File: src/rtl/countdown_pkg.sv
// Shared types and constants for the seconds countdown sequencer.
package countdown_pkg;

  typedef enum logic [1:0] {
    IDLE    = 2'd0,
    RUNNING = 2'd1,
    PAUSED  = 2'd2,
    EXPIRED = 2'd3
  } state_t;

  localparam logic [6:0] MAX_SECS = 7'd99;

  typedef logic [3:0] bcd_t;

endpackage

File: src/rtl/bin2bcd_99.sv
// Combinational 7-bit binary (0..99) to two BCD digits.
module bin2bcd_99
  import countdown_pkg::*;
(
  input  logic [6:0] bin,
  output bcd_t       tens,
  output bcd_t       ones
);

  always_comb begin
    tens = bcd_t'(bin / 7'd10);
    ones = bcd_t'(bin % 7'd10);
  end

endmodule

File: src/rtl/countdown_sequencer.sv
// Loadable, pausable seconds countdown driven by the timer's max_reached tick.
module countdown_sequencer
  import countdown_pkg::*;
#(
  parameter int unsigned TICKS_PER_SEC = 50,
  parameter int unsigned START_SECS    = 30
) (
  input  logic       clk,
  input  logic       reset,
  input  logic       tick,
  input  logic       load,
  input  logic [6:0] load_value,
  input  logic       start,
  input  logic       pause,
  output bcd_t       tens_bcd,
  output bcd_t       ones_bcd,
  output logic       running,
  output logic       expired,
  output logic       timeout
);

  localparam int unsigned SW = (TICKS_PER_SEC > 1) ? $clog2(TICKS_PER_SEC) : 1;
  localparam logic [SW-1:0] SUB_LAST  = SW'(TICKS_PER_SEC - 1);
  localparam logic [6:0]    SECS_INIT = 7'(START_SECS);

  state_t        state, state_nxt;
  logic [6:0]    secs, secs_nxt;
  logic [SW-1:0] subcnt, subcnt_nxt;

  always_comb begin
    state_nxt  = state;
    secs_nxt   = secs;
    subcnt_nxt = subcnt;
    if (load) begin
      secs_nxt   = (load_value > MAX_SECS) ? MAX_SECS : load_value;
      subcnt_nxt = '0;
      state_nxt  = IDLE;
    end else begin
      unique case (state)
        IDLE: begin
          if (start && secs != 7'd0) state_nxt = RUNNING;
        end
        RUNNING: begin
          // pause outranks tick, so a coincident tick is dropped
          if (pause) begin
            state_nxt = PAUSED;
          end else if (tick) begin
            if (subcnt == SUB_LAST) begin
              subcnt_nxt = '0;
              secs_nxt   = secs - 7'd1;
              if (secs == 7'd1) state_nxt = EXPIRED;
            end else begin
              subcnt_nxt = subcnt + SW'(1);
            end
          end
        end
        PAUSED: begin
          if (start) state_nxt = RUNNING;
        end
        EXPIRED: begin
          secs_nxt = '0;
        end
        default: state_nxt = IDLE;
      endcase
    end
  end

  always_ff @(posedge clk or posedge reset) begin
    if (reset) begin
      state   <= IDLE;
      secs    <= SECS_INIT;
      subcnt  <= '0;
      running <= 1'b0;
      expired <= 1'b0;
      timeout <= 1'b0;
    end else begin
      state   <= state_nxt;
      secs    <= secs_nxt;
      subcnt  <= subcnt_nxt;
      // flags are registered from the next state so they align with state
      running <= (state_nxt == RUNNING);
      expired <= (state_nxt == EXPIRED);
      timeout <= (state_nxt == EXPIRED) && (state != EXPIRED);
    end
  end

  bin2bcd_99 u_bcd (
    .bin  (secs),
    .tens (tens_bcd),
    .ones (ones_bcd)
  );

endmodule

File: config.mk
export PLATFORM = asap7
export DESIGN_NAME = countdown_sequencer
export DESIGN_NICKNAME = d
export VERILOG_FILES = /design/src/rtl/countdown_pkg.sv /design/src/rtl/bin2bcd_99.sv /design/src/rtl/countdown_sequencer.sv
export SDC_FILE = /design/constraint.sdc
export NUM_CORES = 1
export LEC_CHECK = 0
export BUFFER_PORTS_ARGS = -buffer_cell BUFx2_ASAP7_75t_R
export CORE_ASPECT_RATIO = 2
export CORE_UTILIZATION = 35
export CORNER = TC
export CTS_CLUSTER_SIZE = 10
export DETAILED_ROUTE_END_ITERATION = 16
export SLEW_MARGIN = 15
export SYNTH_ARGS = -nofsm -noshare
export SYNTH_HDL_FRONTEND = slang
export SYNTH_SLANG_ARGS = --single-unit
export TNS_END_PERCENT = 1
File: constraint.sdc
# times in ps, capacitances in fF
create_clock -name clk -period 220 [get_ports clk]
set_input_delay 22 -clock clk [delete_from_list [all_inputs] [get_ports clk]]
set_output_delay 22 -clock clk [all_outputs]
set_load 1 [all_outputs]
==> flow_summary.yaml, run 1 <==
layout:
  n_antenna_cell: 0
  multi_input_area_sq_um: 14.9
  regArea_sq_um: 6.82
  drive_above_1_share: 0.476
  num-fill-cells: 385
  final_nets: 300
  syn_to_final_growth_pct: 43.3
global_routing:
  grt_pass1_wl_microns: 957
  grt_pass1_vias: 2116
  grt_max_degree: 15
  overflow: 0
  grt_usage: 0.0729
detailed_routing:
  wl_per_cell_microns: 1.61
  firstDrtPassIters: 3
  viasPerCell: 5.94
  drc: 0
  first_iter_violations: 38
  wirelength_microns: 596
  vias: 2199
  ant_nets: 0
synthesis:
  ys_seq_elements: 18
  syn-cell-area_sq_um: 23.6
  synth_top_flop_cell: "DFFASRHQNx1"
  synth.avg_cell_area_sq_um: 0.121
  yosysWarnings: 1
  ys_async_sr_fraction: 1.00
  synth_cell_types: 31
  synth_cells: 196
  ys_seq_area_frac: 0.289
placement:
  dpl.hpwl_microns: 523
  gp_congestion: 0.544
  port_buffers: 23
  dpl_worst_slack_ps: -33.7
critical_path:
  cp.required_ps: 198
  max_stage_delay_ps: 66
  critPathCaptureType: "output pin"
  ff2ff_setup_slack_ps: -29
  rr_worst_depth: 6
  cp.depth: 6
  cp-start-kind: "flip-flop"
  critical_path.slowest_cell: "DFFASRHQNx1"
  worstReg2RegStart: "secs[3]$_DFFE_PP1P_"
  crit_chain: "BUFx6f > AND2x2 > OA211x2 > AO221x1 > AO221x1 > BUFx3"
  cp.arrival_ps: 285
  crit_buf_inv: 2
  critPathTopFamily: "compound AO/OA/AOI/OAI gates"
  crit_top_cell: "AO221x1"
  criticalPathCategory: "reg -> out"
  r2r_end: "secs[6]$_DFFE_PP0P_"
  crit_fanout: 5
timing:
  min_period_over_period: 1.40
  max-slew-margin-rel: 0.581
  rsz0062_at_grt: "yes"
  finalCriticalPeriod_ps: 307
  worst_pin_slew_ps: 134
  hold_slack_ps: 4.66
  setup_viol: 24
  final-hold-violation-count: 0
  setup_ws_ps: -86.9
  maxSlewViolCount: 0
  finClkSkew_ps: 2.53
  max_freq_mhz: 3260
die:
  fp.dieW_microns: 7.81
  coreArea_sq_um: 65.5
  die-height_microns: 13.6
  row_count: 42
  io_pins: 24
  dieArea_sq_um: 106
  initial_core_util: 0.361
worst_hold_path:
  hold_class: "in -> reg"
  hold_depth: 3
  min_to: "state[0]$_DFF_PP0_"
  hp-start: "load"
pwr:
  leakage_nw: 28.9
  seq_power_share: 0.210
  p_comb_frac: 0.596
  swShare: 0.370
  peakVddDrop_v: 0.00565
  p_per_area_mw_per_mm2: 10800
  p_int_uw: 231
  clkPwrFrac: 0.193
  p_switching_uw: 135
run:
  maxCapViolations: 0
cts:
  cts_sinks: 18
  cts_max_level: 1
  numCtsBuffers: 3
  clk_pin_slew_ps: 21
  cts_tree: "built"
  clk_path_buf_depth: 2
  root_buffer: "BUFx4"
  insertion_delay_ps: 52
outcome:
  outcome: "finished with violations"
  violations: "setup timing"
[final cells by class]
class | instances | share of cell area
clock buffer | 4 | 0.0142
inverter | 20 | 0.0275
multi-input combinational | 143 | 0.439
sequential | 18 | 0.201
tap | 84 | 0.0723
tie | 18 | 0.0232
timing repair buffer | 83 | 0.222
[registers in the layout, indices dropped and copies added (netlist names)]
| name | count |
|---|---|
| expired | 1 |
| running | 1 |
| secs | 7 |
| state | 2 |
| subcnt | 6 |
| timeout | 1 |
[per-layer routing]
layer  vias up  GRT usage  wire, microns
M1         873          -              -
M2        1220      0.108            159
M3          89      0.196            380
M4          17     0.0124             35
M5           0     0.0268             20
M6           0          0              0
M7           -          0              0
[worst register-to-register path, stage delays in order (launching register included)]
cell and delay [ps]:
DFFASRHQNx1 65, BUFx6f 27, AND4x2 48, INVx1 18, OA21x2 27, OR3x1 30
AO32x1 32
[cell usage after synthesis (2+ instances only)]
library cell  count  area, sq um
AOI21x1           7        0.816
BUFx6f            2        0.292
AND2x2           13         1.14
DFFASRHQNx1      18         6.82
XOR2x2            3        0.481
OAI21x1           7        0.816
OR3x1            14         1.22
BUFx3             3        0.262
OA211x2           8        0.933
BUFx2             9        0.656
AO21x1           18         1.57
AO221x1           4        0.583
NOR2x1           10        0.875
OA33x2            2        0.292
AO32x1            9         1.05
AND4x1            2        0.204
OA21x2           12         1.22
INVx2             3        0.175
INVx1            17        0.744
OR4x1             7        0.714
AND3x1            8        0.700
NAND2x1          11        0.962
[worst max path at each step]
stage                                startpoint                  end  slack (ps)
after detailed placement    secs[5]$_DFFE_PP0P_          tens_bcd[0]         -34
final                       secs[4]$_DFFE_PP1P_          ones_bcd[2]         -87
after global routing        secs[2]$_DFFE_PP1P_          ones_bcd[2]         -94
after floorplan           subcnt[1]$_DFFE_PP0P_  secs[2]$_DFFE_PP1P_         -35
after CTS                   secs[2]$_DFFE_PP1P_          ones_bcd[2]         -87
after global placement      secs[2]$_DFFE_PP1P_    running$_DFF_PP0_         -35
[power by group through the flow]
stage	Sequential [mW]	Clock (mW)	Combinational, mW
3_5_place_dp	0.0801	0	0.208
3_3_place_gp	0.0799	0	0.207
2_1_floorplan	0.0802	0	0.129
5_1_grt	0.0774	0.0750	0.227
6_report	0.0771	0.0708	0.218
4_1_cts	0.0772	0.0727	0.216
[metrics by stage]
stage	instances	cell area (sq um)	TNS [ps]	power, mW	util
floorplan	213	24.4	-430	0.209	-
global placement	363	32.8	-464	0.287	0.500
detailed placement	363	32.8	-486	0.288	0.500
CTS	370	33.8	-813	0.366	0.516
global route	370	33.9	-936	0.380	0.517
finish	370	33.9	-806	0.366	0.517
[placed cells by master, fill, tap and decap left out, types with 2 or more instances in the layout]
cell type	Yosys	final
OR4x1	7	7
AO221x1	4	4
BUFx3	3	52
INVx2	3	4
BUFx2	9	21
OA211x2	8	8
XOR2x2	3	3
INVx1	17	16
NOR2x1	10	10
AO21x1	18	17
NAND2x1	11	10
OA21x2	12	12
AOI21x1	7	7
OAI21x1	7	7
AO32x1	9	9
DFFASRHQNx1	18	18
OA33x2	2	2
BUFx4	0	3
TIEHIx1	1	18
BUFx6f	2	10
AND3x1	8	8
AND2x2	13	12
OR3x1	14	14
[cell families after synthesis]
kind of cell,Yosys count,synth area share
buffers and inverters,34,0.0900
AO/OA/AOI/OAI,69,0.320
flip-flops,18,0.289
other,1,0.00185
adder cells (fa/ha/maj),1,0.00555
AND/OR/NAND/NOR,69,0.267
XOR/XNOR,4,0.0271
[what timing repair did]
item | CTS | global route
setup endpoints to repair | 25 | 25
endpoints found under the hold margin | 9 | 0
hold buffers | 1 | 0
pin swaps | 10 | 5
gates resized for setup | 10 | 2
setup buffers | 2 | 0
No activity file was read; power rests on OpenSTA's default activity.
==> run 2, diff against run 1 <==
--- a/config.mk
+++ b/config.mk
@@ -7,10 +7,12 @@
 export LEC_CHECK = 0
 export BUFFER_PORTS_ARGS = -buffer_cell BUFx2_ASAP7_75t_R
 export CORE_ASPECT_RATIO = 2
-export CORE_UTILIZATION = 35
+export CORE_UTILIZATION = 53
 export CORNER = TC
 export CTS_CLUSTER_SIZE = 10
 export DETAILED_ROUTE_END_ITERATION = 16
+export GPL_TIMING_DRIVEN = 0
+export PLACE_DENSITY = 0.78
 export SLEW_MARGIN = 15
 export SYNTH_ARGS = -nofsm -noshare
 export SYNTH_HDL_FRONTEND = slang
==> constraint.sdc (replaced) <==
# times in ps, capacitances in fF
create_clock -name clk -period 220 [get_ports clk]
set_input_delay 22 -clock clk [delete_from_list [all_inputs] [get_ports clk]]
set_output_delay 22 -clock clk [all_outputs]
set_load 5 [all_outputs]
==> run 2 against run 1 <==
- the run still ends with setup timing unresolved
- combinational power decreased by 5%
- power is 5.3% lower
- first-iteration DRC count up 34%
- worst hold slack improved by 3.5 ps
- non-clock buffer count shrank 39
- critical path type unchanged
==> flow_summary.yaml, run 2 (same netlist as run 1, synthesis figures left out) <==
outcome:
  outcome: "finished with violations"
  violations: "setup timing"
pwr:
  p_per_area_mw_per_mm2: 11600
  p_switching_uw: 149
  peakVddDrop_v: 0.00391
  p_comb_frac: 0.600
  leakage_nw: 23.3
  swShare: 0.430
  clkPwrFrac: 0.173
  seq_power_share: 0.227
  p_int_uw: 198
layout:
  final_cell_mix: "BUFx2 (26), DFFASRHQNx1 (18), TIEHIx1 (18)"
  drive_above_1_share: 0.421
  final-instance-count-excl-fill: 315
  n_antenna_cell: 0
  largestRegisters: "secs (7), subcnt (6), state (2)"
  largest_reg_flops: 7
  fin_area_sq_um: 30.0
  syn_to_final_growth_pct: 26.9
  top_register: "secs"
  layout_commonest_cell: "BUFx2"
  final_nets: 261
cts:
  root_buffer: "BUFx2"
  cts_sinks: 18
  insertion_delay_ps: 46
  clk_path_buf_depth: 2
  numCtsBuffers: 3
  cts_tree: "built"
  clk_pin_slew_ps: 32
  cts_max_level: 1
global_routing:
  overflow: 0
  grt_usage: 0.0886
  grt_pass1_wl_microns: 883
  grt_pass1_vias: 1971
  grt_max_degree: 19
timing:
  setup_ws_ps: -102
  worst_pin_slew_ps: 164
  rsz0062_at_grt: "yes"
  maxSlewViolCount: 0
  max_freq_mhz: 3100
  setup_viol: 24
  finClkSkew_ps: 4.24
  hold_slack_ps: 8.20
  final-hold-violation-count: 0
  finalCriticalPeriod_ps: 322
  max-slew-margin-rel: 0.487
  tns_ps: -1172
  min_period_over_period: 1.46
placement:
  dpl_worst_slack_ps: -66.1
  place_area_sq_um: 28.1
  port_buffers: 22
  place_inst: 303
  gp_congestion: 0.542
  dpl.hpwl_microns: 419
die:
  io_pins: 24
  coreArea_sq_um: 42.6
  initial_core_util: 0.555
  row_count: 34
  fp.dieW_microns: 6.72
  die-height_microns: 11.4
  dieArea_sq_um: 77.0
worst_hold_path:
  hold_class: "in -> async"
critical_path:
  worstReg2RegStart: "subcnt[2]$_DFFE_PP0P_"
  cp.arrival_ps: 300
  max_stage_delay_ps: 80
  cp-start-kind: "flip-flop"
  cp.required_ps: 198
  critical_path.slowest_cell: "DFFASRHQNx1"
  criticalPathCategory: "reg -> out"
  critPathCaptureType: "output pin"
  crit_chain: "BUFx6f > AND2x4 > OA211x2 > AO221x1 > AO221x2 > BUFx6f"
  rr_worst_depth: 5
  crit_top_cell: "BUFx6f"
  r2r_end: "secs[5]$_DFFE_PP0P_"
  crit_fanout: 5
  ff2ff_setup_slack_ps: -61
detailed_routing:
  vias: 2057
  wl_per_cell_microns: 1.70
  drc: 0
  firstDrtPassIters: 2
  first_iter_violations: 51
  wirelength_microns: 537
  ant_nets: 0
  viasPerCell: 6.53
run:
  maxCapViolations: 0
-- run 2: power by group through the flow --
| stage | combinational (mW) | sequential (mW) | clock, mW |
|---|---|---|---|
| detailed placement | 0.181 | 0.0817 | 0 |
| finish | 0.208 | 0.0787 | 0.0600 |
| floorplan | 0.150 | 0.0804 | 0 |
| global placement | 0.181 | 0.0815 | 0 |
| global route | 0.216 | 0.0792 | 0.0631 |
| CTS | 0.206 | 0.0786 | 0.0604 |
-- run 2: worst max path at each step --
stage	startpoint	slack, ps	to	cells past startpoint
6_report	secs[4]$_DFFE_PP1P_	-102	ones_bcd[2]	6
3_3_place_gp	secs[5]$_DFFE_PP0P_	-64	ones_bcd[1]	7
4_1_cts	secs[4]$_DFFE_PP1P_	-101	ones_bcd[2]	6
3_5_place_dp	secs[5]$_DFFE_PP0P_	-66	ones_bcd[1]	7
5_1_grt	secs[4]$_DFFE_PP1P_	-110	ones_bcd[2]	6
2_1_floorplan	subcnt[1]$_DFFE_PP0P_	-35	secs[2]$_DFFE_PP1P_	5
-- run 2: layout make-up --
class	instances	area [sq um]
plain buffers	14	1.44
clock buffers	4	0.394
fillers	233	12.6
inverters	20	1.06
multi-input cells	143	15.0
flip-flops and latches	18	6.82
well taps	68	1.98
tie cells	18	0.787
repair buffers	30	2.54
-- run 2: layer usage --
metal | GRT usage | wire [microns]
M2 | 0.147 | 142
M3 | 0.223 | 339
M4 | 0.0176 | 39
M5 | 0.0267 | 16
M6 | 0 | 0
M7 | 0 | 0
-- run 2: what timing repair did --
| action | 4_1_cts | 5_1_grt |
|---|---|---|
| gates resized for setup | 30 | 1 |
| setup buffers | 7 | 0 |
| hold buffers | 1 | 0 |
| endpoints found under the hold margin | 2 | 0 |
| endpoints found under the setup margin | 25 | 26 |
| pin swaps | 10 | 2 |
-- run 2: through the flow --
stage	util	total power, mW
2_1_floorplan	-	0.230
3_3_place_gp	0.659	0.262
3_5_place_dp	0.659	0.262
4_1_cts	0.703	0.345
5_1_grt	0.704	0.358
6_report	0.704	0.347
-- run 2: worst max-delay path: cells and delay by family (launching register included) --
family                 cells  cell delay (ps)
buffers and inverters      2               50
AO/OA/AOI/OAI              3              103
AND/OR/NAND/NOR            1               21
flip-flops                 1               80
